File: config.mk
export PLATFORM = asap7
export DESIGN_NAME = noc_traffic_pe
export DESIGN_NICKNAME = d
export VERILOG_FILES = /design/src/rtl/noc_pkg.sv /design/src/rtl/noc_lfsr.sv /design/src/rtl/noc_traffic_pe.sv
export SDC_FILE = /design/constraint.sdc
export NUM_CORES = 1
export LEC_CHECK = 0
export BUFFER_PORTS_ARGS = -buffer_cell BUFx4_ASAP7_75t_R
export CORE_MARGIN = 3
export CORE_UTILIZATION = 30
export CORNER = TC
export DETAILED_ROUTE_END_ITERATION = 10
export SETUP_SLACK_MARGIN = 20.0
export SYNTH_ARGS = -nofsm -noshare
export SYNTH_HDL_FRONTEND = slang
export SYNTH_HIERARCHICAL = 1
export SYNTH_MINIMUM_KEEP_SIZE = 0
export SYNTH_SLANG_ARGS = --single-unit
File: constraint.sdc
# times in ps, capacitances in fF
create_clock -name clk -period 1209 [get_ports clk]
set_clock_uncertainty 15 [all_clocks]
set_input_delay 241.8 -clock clk [delete_from_list [all_inputs] [get_ports clk]]
set_output_delay 241.8 -clock clk [all_outputs]
set_load 3 [all_outputs]
File: src/rtl/noc_pkg.sv
// noc_pkg: shared types, constants and helpers for the NoC traffic PE.
// Holds the pattern-mode encodings, the generator FSM state type, the LFSR
// seed/taps and the packet-field width helpers.
package noc_pkg;

    typedef enum logic [1:0] {
        MODE_UNIFORM  = 2'd0,
        MODE_TORNADO  = 2'd1,
        MODE_BITCOMP  = 2'd2,
        MODE_NEIGHBOR = 2'd3
    } mode_e;

    typedef enum logic [1:0] {
        ST_IDLE = 2'd0,
        ST_SEND = 2'd1,
        ST_GAP  = 2'd2,
        ST_DONE = 2'd3
    } state_e;

    localparam logic [15:0] LFSR_SEED = 16'hACE1;
    // Galois feedback mask for taps 16,14,13,11 (right-shifting form).
    localparam logic [15:0] LFSR_TAPS = 16'hB400;
    localparam int          SEQ_WIDTH = 16;

    function automatic int pkt_width(input int addr_width, input int data_width);
        return addr_width + data_width;
    endfunction

    function automatic logic [15:0] lfsr_step(input logic [15:0] s);
        return s[0] ? ((s >> 1) ^ LFSR_TAPS) : (s >> 1);
    endfunction

endpackage

File: src/rtl/noc_lfsr.sv
// noc_lfsr: 16-bit Galois LFSR with enable. Also exposes the next value so
// the caller can use it in the same cycle it advances the register.
module noc_lfsr
    import noc_pkg::*;
#(
    parameter logic [15:0] SEED = LFSR_SEED
) (
    input  logic        clk,
    input  logic        rst,
    input  logic        en,
    output logic [15:0] lfsr,
    output logic [15:0] lfsr_nxt
);

    assign lfsr_nxt = lfsr_step(lfsr);

    // Shift register: reload seed on reset, step only when enabled.
    always_ff @(posedge clk or posedge rst) begin
        if (rst) begin
            lfsr <= SEED;
        end else if (en) begin
            lfsr <= lfsr_nxt;
        end
    end

endmodule

File: src/rtl/noc_traffic_pe.sv
// noc_traffic_pe: synthetic traffic generator / sink for a NoC endpoint.
// Injects PKT_LIMIT packets using a selectable destination pattern and counts
// received packets, flagging misrouted ones.
// Optional feature: define NOC_PE_RX_THROTTLE_EN to deassert o_data_ready one
// cycle in four (free-running 2-bit counter).
//
// state | meaning
// IDLE  | waiting for i_start
// SEND  | packet presented on TX, waiting for handshake
// GAP   | counting idle cycles before the next packet
// DONE  | PKT_LIMIT packets sent; absorbing until reset
module noc_traffic_pe
    import noc_pkg::*;
#(
    parameter int          ADDRESS    = 0,
    parameter int          NUM_PE     = 8,
    parameter int          ADDR_WIDTH = $clog2(NUM_PE),
    parameter int          DATA_WIDTH = 32,
    parameter int unsigned PKT_LIMIT  = 100
) (
    input  logic                             clk,
    input  logic                             rst,
    input  logic                             i_start,
    input  logic [1:0]                       i_mode,
    input  logic [7:0]                       i_gap,
    output logic [DATA_WIDTH+ADDR_WIDTH-1:0] o_data,
    output logic                             o_data_valid,
    input  logic                             i_data_ready,
    input  logic [DATA_WIDTH+ADDR_WIDTH-1:0] i_data,
    input  logic                             i_data_valid,
    output logic                             o_data_ready,
    output logic [31:0]                      o_sent_cnt,
    output logic [31:0]                      o_rcvd_cnt,
    output logic [15:0]                      o_err_cnt,
    output logic                             o_done
);

    localparam int PW = pkt_width(ADDR_WIDTH, DATA_WIDTH);
    localparam logic [ADDR_WIDTH-1:0] OWN_ADDR     = ADDR_WIDTH'(ADDRESS);
    localparam logic [ADDR_WIDTH-1:0] TORNADO_ADDR = ADDR_WIDTH'(ADDRESS + NUM_PE / 2 - 1);
    localparam logic [ADDR_WIDTH-1:0] BITCOMP_ADDR = ~OWN_ADDR;
    localparam logic [ADDR_WIDTH-1:0] NEIGH_ADDR   = ADDR_WIDTH'(ADDRESS + 1);
    localparam logic [31:0]           LAST_IDX     = PKT_LIMIT - 1;
    localparam logic [15:0]           SEED         = LFSR_SEED ^ 16'(ADDRESS);

    state_e                state, state_nxt;
    logic                  tx_hs, rx_hs;
    logic                  load_pkt, use_nxt;
    logic [7:0]            gap_q, gap_cnt;
    logic [15:0]           lfsr, lfsr_nxt, pick_lfsr;
    logic [ADDR_WIDTH-1:0] uni_addr, dest_nxt, rx_dest;
    logic [15:0]           seq_nxt;
    logic [PW-1:0]         pkt_nxt;
    logic                  unused_bits;

    assign o_data_valid = (state == ST_SEND);
    assign o_done       = (state == ST_DONE);
    assign tx_hs        = o_data_valid & i_data_ready;
    assign rx_hs        = i_data_valid & o_data_ready;
    assign rx_dest      = i_data[PW-1 -: ADDR_WIDTH];
    assign unused_bits  = ^{pick_lfsr[15:ADDR_WIDTH], i_data[DATA_WIDTH-1:0]};

    noc_lfsr #(.SEED(SEED)) u_lfsr (
        .clk      (clk),
        .rst      (rst),
        .en       (tx_hs),
        .lfsr     (lfsr),
        .lfsr_nxt (lfsr_nxt)
    );

    // FSM state register.
    always_ff @(posedge clk or posedge rst) begin
        if (rst) begin
            state <= ST_IDLE;
        end else begin
            state <= state_nxt;
        end
    end

    // FSM next state; load_pkt marks every SEND entry, use_nxt the entries
    // that coincide with a handshake (LFSR and seq advance on the same edge).
    always_comb begin
        state_nxt = state;
        load_pkt  = 1'b0;
        use_nxt   = 1'b0;
        case (state)
            ST_IDLE: begin
                if (i_start) begin
                    state_nxt = ST_SEND;
                    load_pkt  = 1'b1;
                end
            end
            ST_SEND: begin
                if (tx_hs) begin
                    if (o_sent_cnt == LAST_IDX) begin
                        state_nxt = ST_DONE;
                    end else if (gap_q != 8'd0) begin
                        state_nxt = ST_GAP;
                    end else begin
                        load_pkt = 1'b1;
                        use_nxt  = 1'b1;
                    end
                end
            end
            ST_GAP: begin
                if (gap_cnt == 8'd1) begin
                    state_nxt = ST_SEND;
                    load_pkt  = 1'b1;
                end
            end
            ST_DONE: state_nxt = ST_DONE;
            default: state_nxt = ST_IDLE;
        endcase
    end

    // Destination and payload for the packet about to be presented.
    always_comb begin
        pick_lfsr = use_nxt ? lfsr_nxt : lfsr;
        uni_addr  = pick_lfsr[ADDR_WIDTH-1:0];
        if (uni_addr == OWN_ADDR) begin
            uni_addr = uni_addr + ADDR_WIDTH'(1);
        end
        dest_nxt = uni_addr;
        case (mode_e'(i_mode))
            MODE_TORNADO:  dest_nxt = TORNADO_ADDR;
            MODE_BITCOMP:  dest_nxt = BITCOMP_ADDR;
            MODE_NEIGHBOR: dest_nxt = NEIGH_ADDR;
            default:       dest_nxt = uni_addr;
        endcase
        seq_nxt = use_nxt ? 16'(o_sent_cnt + 32'd1) : o_sent_cnt[15:0];
        pkt_nxt = '0;
        pkt_nxt[PW-1 -: ADDR_WIDTH]         = dest_nxt;
        pkt_nxt[DATA_WIDTH-1 -: ADDR_WIDTH] = OWN_ADDR;
        pkt_nxt[SEQ_WIDTH-1:0]              = seq_nxt;
    end

    // Packet register and gap sample, both captured only at SEND entry.
    always_ff @(posedge clk or posedge rst) begin
        if (rst) begin
            o_data <= '0;
            gap_q  <= '0;
        end else if (load_pkt) begin
            o_data <= pkt_nxt;
            gap_q  <= i_gap;
        end
    end

    // Idle-gap down-counter; SEND resumes on the terminal count of 1.
    always_ff @(posedge clk or posedge rst) begin
        if (rst) begin
            gap_cnt <= '0;
        end else if (state == ST_SEND && state_nxt == ST_GAP) begin
            gap_cnt <= gap_q;
        end else if (state == ST_GAP) begin
            gap_cnt <= gap_cnt - 8'd1;
        end
    end

    // Traffic counters; TX and RX are independent and may count together.
    always_ff @(posedge clk or posedge rst) begin
        if (rst) begin
            o_sent_cnt <= '0;
            o_rcvd_cnt <= '0;
            o_err_cnt  <= '0;
        end else begin
            if (tx_hs) begin
                o_sent_cnt <= o_sent_cnt + 32'd1;
            end
            if (rx_hs) begin
                o_rcvd_cnt <= o_rcvd_cnt + 32'd1;
            end
            if (rx_hs && rx_dest != OWN_ADDR && o_err_cnt != 16'hFFFF) begin
                o_err_cnt <= o_err_cnt + 16'd1;
            end
        end
    end

`ifdef NOC_PE_RX_THROTTLE_EN
    logic [1:0] thr_cnt;

    // RX ready drops for the cycle in which the free-running count reads 3.
    always_ff @(posedge clk or posedge rst) begin
        if (rst) begin
            thr_cnt      <= '0;
            o_data_ready <= 1'b0;
        end else begin
            thr_cnt      <= thr_cnt + 2'd1;
            o_data_ready <= (thr_cnt != 2'd2);
        end
    end
`else
    // RX always ready once out of reset.
    always_ff @(posedge clk or posedge rst) begin
        if (rst) begin
            o_data_ready <= 1'b0;
        end else begin
            o_data_ready <= 1'b1;
        end
    end
`endif

endmodule

# Word level (Yosys, flattened, before mapping)
# Cells that the tools add are included.
# W data, S select, Z words.
# op_classes
n_addsub	5
eq_ne	10
mux	20
bitwise_logic	3
reduce_logical	8
# ops
cell	count
$add A32 B1 Y32 const B	2
$eq A32 B7 Y1 const B	1
$mux W16	2
$add A16 B1 Y16 const B	1
$mux W8	2
$ne A16 B16 Y1 const B	1
$eq A2 B2 Y1 const B	5
$mux W2	5
$pmux W3 S3	1
$eq A8 B1 Y1 const B	1
$pmux W2 S4	1
$reduce_bool A8 Y1	1
$sub A8 B1 Y8 const B	1
$mux W1	6
$mux W3	2
$eq A2 B1 Y1 const B	2
$not A3 Y4	1
$add A3 B1 Y3 const B	1
$logic_and A1 B1 Y1	3
$logic_not A3 Y1	1
$pmux W1 S3	1
$reduce_bool A3 Y1	1
$and A1 B1 Y1	2
$logic_not A2 Y1	1
$reduce_bool A2 Y1	1
# word_totals
regBits	134
inputBits	50
out_inout_bits	118
word_cells	55

# Logic depth before layout (Yosys ltp)
# Gate-level depths: netlist of run 1.
# logic_depth
ltp_word	9
depth_mapped	10

# Hierarchy
# Netlist of run 1, hierarchy kept.
# modules_own_cells
module	n_inst	cells_each	area_each_um2
noc_traffic_pe	1	629	92.758
noc_lfsr	1	86	11.868

# Worst setup path after synthesis of run 1
# Ideal clock, no wire load.
# synth_timing
kind	input to register
start	in i_data_valid
end	reg o_rcvd_cnt[30]
t_arrival_ps	513.9
required_time_ps	1175.1
slack_ps	661.2
path_stages	8
path_buffers	2
path_cell_list	INVx1 OR5x1 BUFx2 OR4x1 OR4x1 BUFx2 OR5x1 XNOR2x2
# synth_via
elab_chain_len	1
# synth_rtl
element	line_no	source
from (decl)	noc_traffic_pe.sv:30	input logic i_data_valid,
$and A1 B1 Y1	noc_traffic_pe.sv:59	assign rx_hs = i_data_valid & o_data_ready;
to (signal assigned)	noc_traffic_pe.sv:170	o_rcvd_cnt <= o_rcvd_cnt + 32'd1;
to (decl)	noc_traffic_pe.sv:33	output logic [31:0] o_rcvd_cnt,
# No other way between the ends.
# A chain may end at the register's enable or synchronous reset.

# Worst setup path after layout of run 1
# layout_timing
start	in i_data_ready
end	reg o_data[14]
# layout_via
elab_chain_len	4
word_cells_on_any_way	5
cone_classes	4 x mux; 1 x bitwise
# layout_rtl
element	line_no	source
from (decl)	noc_traffic_pe.sv:28	input logic i_data_ready,
$and A1 B1 Y1 (*)	noc_traffic_pe.sv:58	assign tx_hs = o_data_valid & i_data_ready;
named net tx_hs	noc_traffic_pe.sv:47	logic tx_hs, rx_hs;
$mux W1 (*)	noc_traffic_pe.sv:94	if (tx_hs) begin
$mux W1	noc_traffic_pe.sv:86	case (state)
$mux W16	noc_traffic_pe.sv:130	seq_nxt = use_nxt ? 16'(o_sent_cnt + 32'd1) : o_sent_cnt[15:0];
to (signal assigned)	noc_traffic_pe.sv:143	o_data <= pkt_nxt;
to (decl)	noc_traffic_pe.sv:26	output logic [DATA_WIDTH+ADDR_WIDTH-1:0] o_data,
# Mark *: on every way through the listed nets, which the timed path passes. The rest lies on a longest branch.

==> results of run 1 <==
## power by group through the flow
stage          logic (mW)  registers, mW  clock network (mW)
3_3_place_gp        0.204          0.212                   0
2_1_floorplan       0.158          0.203                   0
6_report            0.202          0.210               0.133
4_1_cts             0.206          0.210               0.135
3_5_place_dp        0.205          0.212                   0
5_1_grt             0.214          0.213               0.140
## final cells by class
class	count	area, um^2
Tap cell	134	3.91
Tie cell	151	6.60
Timing Repair Buffer	120	12.2
Sequential cell	134	50.8
Multi-Input combinational cell	393	43.6
Clock buffer	25	4.65
Fill cell	1656	207
Inverter	129	5.70
Clock inverter	6	0.452
## how the worst max path moves through the flow
| stage | end | cells past startpoint | from | slack (ps) |
|---|---|---|---|---|
| after floorplan | gap_cnt[0] | 1 | rst | 636 |
| after global placement | o_data[14] | 8 | i_data_ready | 445 |
| after detailed placement | o_data[14] | 8 | i_data_ready | 442 |
| after CTS | o_data[14] | 8 | i_data_ready | 529 |
| after global routing | o_data[14] | 8 | i_data_ready | 506 |
| final | o_data[14] | 8 | i_data_ready | 525 |
## per-stage QoR
stage	instance area (um^2)	power (mW)	hold WS, ps	setup WS [ps]
floorplan	110	0.361	40.1	636
global placement	123	0.416	42.7	445
detailed placement	123	0.417	42.7	442
CTS	128	0.550	42.4	529
global route	128	0.567	43.7	506
finish	128	0.545	42.7	525
## routing by layer
layer | up-vias | track usage, % | part of all wire, %
M5 | 0 | 1.81 | 4.7
M1 | 2606 | - | -
M3 | 356 | 9.11 | 46
M2 | 3985 | 10.3 | 38
M7 | - | 0 | 0
M6 | 0 | 0 | 0
M4 | 106 | 2.93 | 12
## layout by cell type, fill, tap and decap left out, types with 21 or more instances in the layout
| cell type | count |
|---|---|
| AND2x2 | 24 |
| AO21x1 | 24 |
| BUFx4 | 120 |
| DFFASRHQNx1 | 134 |
| INVx1 | 126 |
| NAND2x1 | 33 |
| NOR2x1 | 22 |
| OA21x2 | 37 |
| OAI21x1 | 21 |
| OR3x1 | 49 |
| OR4x1 | 25 |
| TIEHIx1 | 135 |
| XNOR2x2 | 67 |
## critical path, cell delays in order
cell     delay, ps
BUFx4           22
INVx1           13
OR3x1           90
INVx2          112
NAND2x1         83
OAI21x1         72
OA211x2         71
AO221x1         32
## sequential cells by signal, summed over array words and instances, names as in the netlist, 2 cells and up
name	flops
o_data	19
o_sent_cnt	32
o_err_cnt	16
o_rcvd_cnt	32
u_lfsr/lfsr	16
gap_q	8
state	2
gap_cnt	8
==> metrics.txt, run 1 <==
Fmax achieved 1460 MHz; Avg Cell Area, Syn 0.148 um^2; CP Capture Type flop; first-pass GRT wire length 3.70 mm; RSZ-0062 raised after global routing no; largest net degree at the start of global routing 64; initial DRC count 158; Post-CTS Setup Bufs 0; reg2reg setup slack 586 ps; IO Pins 168; Post-CTS Resized 0; outcome finished, final reports clean; Final setup violation count 0; switching pwr 0.187 mW; Starting Density 31.0%; CTS Buffer Depth 2; worst-margin pin slew 230 ps; cells on worst reg2reg path 7; core footprint 335 um^2; Switching Fraction 34.3%; Vias/cell 6.46; peak supply drop 1120 uV; arrival time at the worst endpoint 742 ps; routed len/inst 2.27 um; M4 routed wirelength 289 um; vias 7,053; fraction of layout cells with a size suffix above 1 32.2%; worst r2r src state[1]; M2 WL 930 um; routability cong. 0.551; Final period util 56.6%; crit path time final 684 ps; Clk pwr share 24.4%; GRT Util Overall 4.91%; Syn Inst Count 702; Slew Limit Fails 0; PwrDens 4260 nW/um^2; Root Driver BUFx4; Required @ worst endpoint 1266 ps; vias in the first global route 6,303; overall routed net length 2.48 mm; detailed placer's ending HPWL 1.90 mm; Hold Path Depth 1; Clock transition at path regs 14 ps; row count 67; clock sink total 134; PortBufs 119; Num CTS Buffers 17; mapped cell area 104 um^2; Die Y 24.6 um; fin nets 996; RR Endpoint o_data[14]; H-Tree Level Count 4; Gate power share 37.1%; first drt pass iteration count 4; critical setup path kind in2reg; DR DRC count 0; final core occ 38.2%; synthesis-to-layout area growth 23.3%; DR WL M3 1.14 mm; max-cap check violation count 0; Die ar. 605 um^2; ant diodes 0; Min-Delay Path Class reg2reg; worst skew pair latency 87 ps; Antenna Nets Post-Route 0; Layout Cells excl Fill 1,092; hold path start o_data[34]; Fin Setup TNS 0 ps; synth warn 33; CTS tree done; Max FO, Critical Path 35; Sequential Power Share 38.5%; crit start category input port; internal power 0.358 mW; Die X 24.6 um; hold buffers post-CTS 0; Final Hold Viols 0; leakage power 89.0 nW; Worst Hold End o_data[34]; Overflow after GRT 0; Max transition margin 28.2%; Cells after DPL 1,061
Note: power is estimated with default switching activity, not from simulation.
==> run 2, diff against run 1 <==
clock period = 700 ps   (was 1209 ps; I/O delays follow)
==> metrics.txt, run 2 (synthesized netlist as in run 1, its figures left out) <==
PwrDens 7320 nW/um^2; RSZ-0062 raised after global routing no; Critical-path top delay cell AND4x1; max-cap check violation count 0; Max FO, Critical Path 19; core footprint 335 um^2; fraction of layout cells with a size suffix above 1 32.4%; critical setup path kind reg2reg; GRT Util Overall 4.96%; Overflow after GRT 0; row count 67; synthesis-to-layout area growth 23.5%; Largest delay share family, worst path compound AO/OA/AOI/OAI gates; overall routed net length 2.50 mm; IO Pins 168; # fillers 1,680; CP most frequent cell AND4x1; vias 7,084; Post-CTS Resized 0; Final Hold Viols 0; PortBufs 119; Min-Delay Path Class reg2reg; Num CTS Buffers 17; Slew Limit Fails 0; leakage power 89.3 nW; largest net degree at the start of global routing 61; Starting Density 31.0%; first drt pass iteration count 4; DR DRC count 0; CTS Buffer Depth 2; Required @ worst endpoint 763 ps; peak supply drop 1860 uV; Fin Setup TNS 0 ps; clock sink total 134; PnR worst setup slack 215 ps; arrival time at the worst endpoint 548 ps; routed len/inst 2.28 um; Die X 24.6 um; crit path time final 485 ps; Root Driver BUFx4; initial DRC count 160; Die Y 24.6 um; CP cell instances AND4x1 -> AND5x1 -> AND4x1 -> OAI21x1 -> OA211x2 -> AO221x1; ant diodes 0; H-Tree Level Count 4; outcome finished, final reports clean; register area 50.8 um^2; Die ar. 605 um^2; M4 routed wirelength 282 um; Fmax achieved 2060 MHz; worst skew pair latency 86 ps; Max transition margin 22.8%; Post-CTS Setup Bufs 0; Clock transition at path regs 15 ps; CTS tree done; vias in the first global route 6,441; Setup Slack @ Placement 205 ps; Critical Path Max Stage Delay 97 ps; Antenna Nets Post-Route 0; fin nets 998; Final setup violation count 0; crit start category flop; CP Capture Type flop; Vias/cell 6.47; detailed placer's ending HPWL 1.91 mm; WP buf/inv 0; routability cong. 0.555; worst-margin pin slew 247 ps; M2 WL 910 um; first-pass GRT wire length 3.75 mm; DR WL M3 1.18 mm; biggest regs o_rcvd_cnt: 32 flops, o_sent_cnt: 32 flops, o_data: 19 flops; multi-input logic area 43.6 um^2; Final period util 69.3%; most common cell after layout, fill and taps aside TIEHIx1; final core occ 38.2%; most frequent cells in the layout TIEHIx1 (135), DFFASRHQNx1 (134), INVx1 (126); hold buffers post-CTS 0
## run 2: cell count changes in the layout (fill, tap and decap cells not counted)
cell    before  now
BUFx3        1    2
BUFx2        2    4
BUFx6f       0    1
INVx3        6    5
BUFx10      19   18
INVx4        1    2
## run 2: final timing paths
check,from,endpoint,slack [ps],depth (start not counted)
worst min register to register,o_data[9],o_data[9],41,1
worst max register to register,o_sent_cnt[8],o_data[14],215,6
max in group asynchronous,rst,o_err_cnt[9],439,3
worst max-delay path,o_sent_cnt[8],o_data[14],215,6
min in group asynchronous,rst,o_data[32],69,2
worst min-delay path,o_data[9],o_data[9],41,1
## run 2: where the power goes
part / leakage, nW / total (mW) / switching (mW) / internal, mW
combinational: 58.3 / 0.349 / 0.166 / 0.183
clock: 7.15 / 0.227 / 0.0918 / 0.135
sequential: 23.9 / 0.362 / 0.0645 / 0.298
total: 89.3 / 0.937 / 0.322 / 0.615
## run 2: cell type report
| type | instances | area share, % |
|---|---|---|
| clock inverter | 6 | 0.364 |
| sequential | 134 | 39.6 |
| timing repair buffer | 122 | 9.73 |
| clock buffer | 26 | 3.58 |
| multi-input combinational | 393 | 34.0 |
| tie | 151 | 5.15 |
| tap | 134 | 3.05 |
| inverter | 129 | 4.45 |
## run 2: per-stage QoR
| step | total power, mW | cell area [um^2] | std cells | hold slack [ps] |
|---|---|---|---|---|
| after floorplan | 0.624 | 110 | 850 | 40.1 |
| after global placement | 0.718 | 123 | 1063 | 42.2 |
| after detailed placement | 0.720 | 123 | 1063 | 42.4 |
| after CTS | 0.948 | 128 | 1095 | 42.1 |
| after global routing | 0.975 | 128 | 1095 | 43.3 |
| final | 0.937 | 128 | 1095 | 41.4 |
## run 2: worst reg2reg max path: cells and delay by family, from the launching register on
| family | cells | stage delay, ps |
|---|---|---|
| compound gates | 3 | 194 |
| flops | 1 | 86 |
| simple gates | 3 | 183 |
## run 2: layer usage
layer | up-vias | global-route usage [%] | part of all wire, %
M3 | 357 | 9.47 | 47
M1 | 2610 | - | -
M5 | 0 | 2.00 | 5.0
M4 | 107 | 2.84 | 11
M2 | 4010 | 10.0 | 36
M6 | 0 | 0 | 0
M7 | - | 0 | 0
==> run 3, diff against run 2 <==
ABC_AREA = 1   (was default)
clock period = 440 ps   (was 700 ps; I/O delays follow)
==> metrics.txt, run 3 <==
outcome finished, final reports clean; Critical Path Source o_sent_cnt[4]; clock sink total 134; first drt pass iteration count 4; hold buffers post-CTS 0; Overflow after GRT 0; worst r2r src o_sent_cnt[4]; CP most frequent cell OAI21x1; leakage power 116 nW; IO Pins 168; overall routed net length 2.79 mm; CP Capture Type flop; largest net degree at the start of global routing 56; Slew Limit Fails 0; Fin Setup TNS 0 ps; synthesis-to-layout area growth 20.1%; Layout Cells excl Fill 1,345; H-Tree Level Count 4; CP cell instances INVx4 -> NOR2x1 -> NAND2x1 -> NOR2x1 -> NAND2x1 -> OAI21x1 -> NAND3x2 -> BUFx6f -> OAI21x1 -> OAI21x1; GRT Util Overall 4.84%; PwrDens 9070 nW/um^2; worst skew pair latency 88 ps; detailed placer's ending HPWL 2.25 mm; Max FO, Critical Path 18; Die ar. 697 um^2; Min-Delay Path Class in2async; CTS Buffer Depth 2; Critical Path Max Stage Delay 89 ps; routed len/inst 2.08 um; Die Y 26.4 um; Setup Slack @ Placement 63.2 ps; CTS tree done; Clock transition at path regs 17 ps; Root Driver BUFx4; biggest regs o_rcvd_cnt: 32 flops, o_sent_cnt: 32 flops, o_data: 19 flops; Syn Inst Count 932; DR DRC count 0; most common cell after layout, fill and taps aside NOR2x1; arrival time at the worst endpoint 424 ps; critical setup path kind reg2reg; initial DRC count 163; PnR worst setup slack 67.9 ps; row count 74; most frequent cells in the layout NOR2x1 (144), INVx1 (142), TIEHIx1 (135); M2 WL 1.12 mm; Final period util 84.6%; Post-CTS Resized 0; Max transition margin 48.8%; PortBufs 119; M4 routed wirelength 273 um; vias in the first global route 7,548; Avg Cell Area, Syn 0.134 um^2; Required @ worst endpoint 492 ps; Num CTS Buffers 17; Final Hold Viols 0; peak supply drop 3070 uV; Power Total 1.36 mW; RSZ-0062 raised after global routing no; crit start category flop; Fmax achieved 2690 MHz; Starting Density 30.7%; routability cong. 0.553; fraction of layout cells with a size suffix above 1 26.6%; Vias/cell 6.08; DR WL M3 1.30 mm; Final setup violation count 0; Critical-path top delay cell DFFASRHQNx1; max-cap check violation count 0; first-pass GRT wire length 4.26 mm; vias 8,184; fin nets 1,234; synth warn 33; Post-CTS Setup Bufs 0; worst-margin pin slew 164 ps; mapped cell area 125 um^2; ant diodes 0; crit path time final 372 ps; core footprint 407 um^2; Antenna Nets Post-Route 0; Die X 26.4 um; Cells after DPL 1,313
==> run 3: path summary, 6_finish.rpt <==
kind	slack [ps]	to	depth (start not counted)
hold reg to reg	45	gap_cnt[6]	1
setup / recovery	68	o_data[33]	10
hold / removal	7	o_data[0]	2
min in group clk	12	gap_q[1]	2
setup reg to reg	68	o_data[33]	10
max in group asynchronous	278	o_err_cnt[1]	3
==> run 3: layer usage <==
metal  vias to the layer above  share of wire [%]  GRT usage, %
M1                        3208                  -             -
M2                        4555                 40          10.5
M3                         334                 47          9.33
M4                          87                9.8          2.60
M5                           0                3.3          1.30
M6                           0                  0             0
M7                           -                  0             0
==> run 3: area by class of cell <==
| cell class | count | area [um^2] |
|---|---|---|
| Tie cell | 151 | 6.60 |
| Clock buffer | 18 | 3.57 |
| Sequential cell | 134 | 50.8 |
| Clock inverter | 14 | 2.27 |
| Multi-Input combinational cell | 586 | 61.4 |
| Fill cell | 2008 | 257 |
| Inverter | 161 | 7.51 |
| Timing Repair Buffer | 133 | 13.5 |
| Tap cell | 148 | 4.32 |
==> run 3: report_power, final <==
part | switching (mW) | internal (mW)
combinational | 0.263 | 0.244
sequential | 0.0758 | 0.415
clock | 0.173 | 0.188
total | 0.512 | 0.847
==> run 3: stage by stage <==
step           utilization, %  hold slack [ps]  area, um^2
4_1_cts                  36.9             4.31         150
2_1_floorplan               -             44.3         131
5_1_grt                  36.9             1.77         150
6_report                 36.9             7.34         150
3_5_place_dp             35.4             46.9         144
3_3_place_gp             35.4             46.0         144
==> run 3: critical path, delay by kind of cell, from the launching register on <==
| kind | cells | cell delay, ps |
|---|---|---|
| buf+inv | 2 | 63 |
| flops | 1 | 89 |
| compound gates | 3 | 53 |
| simple gates | 5 | 122 |
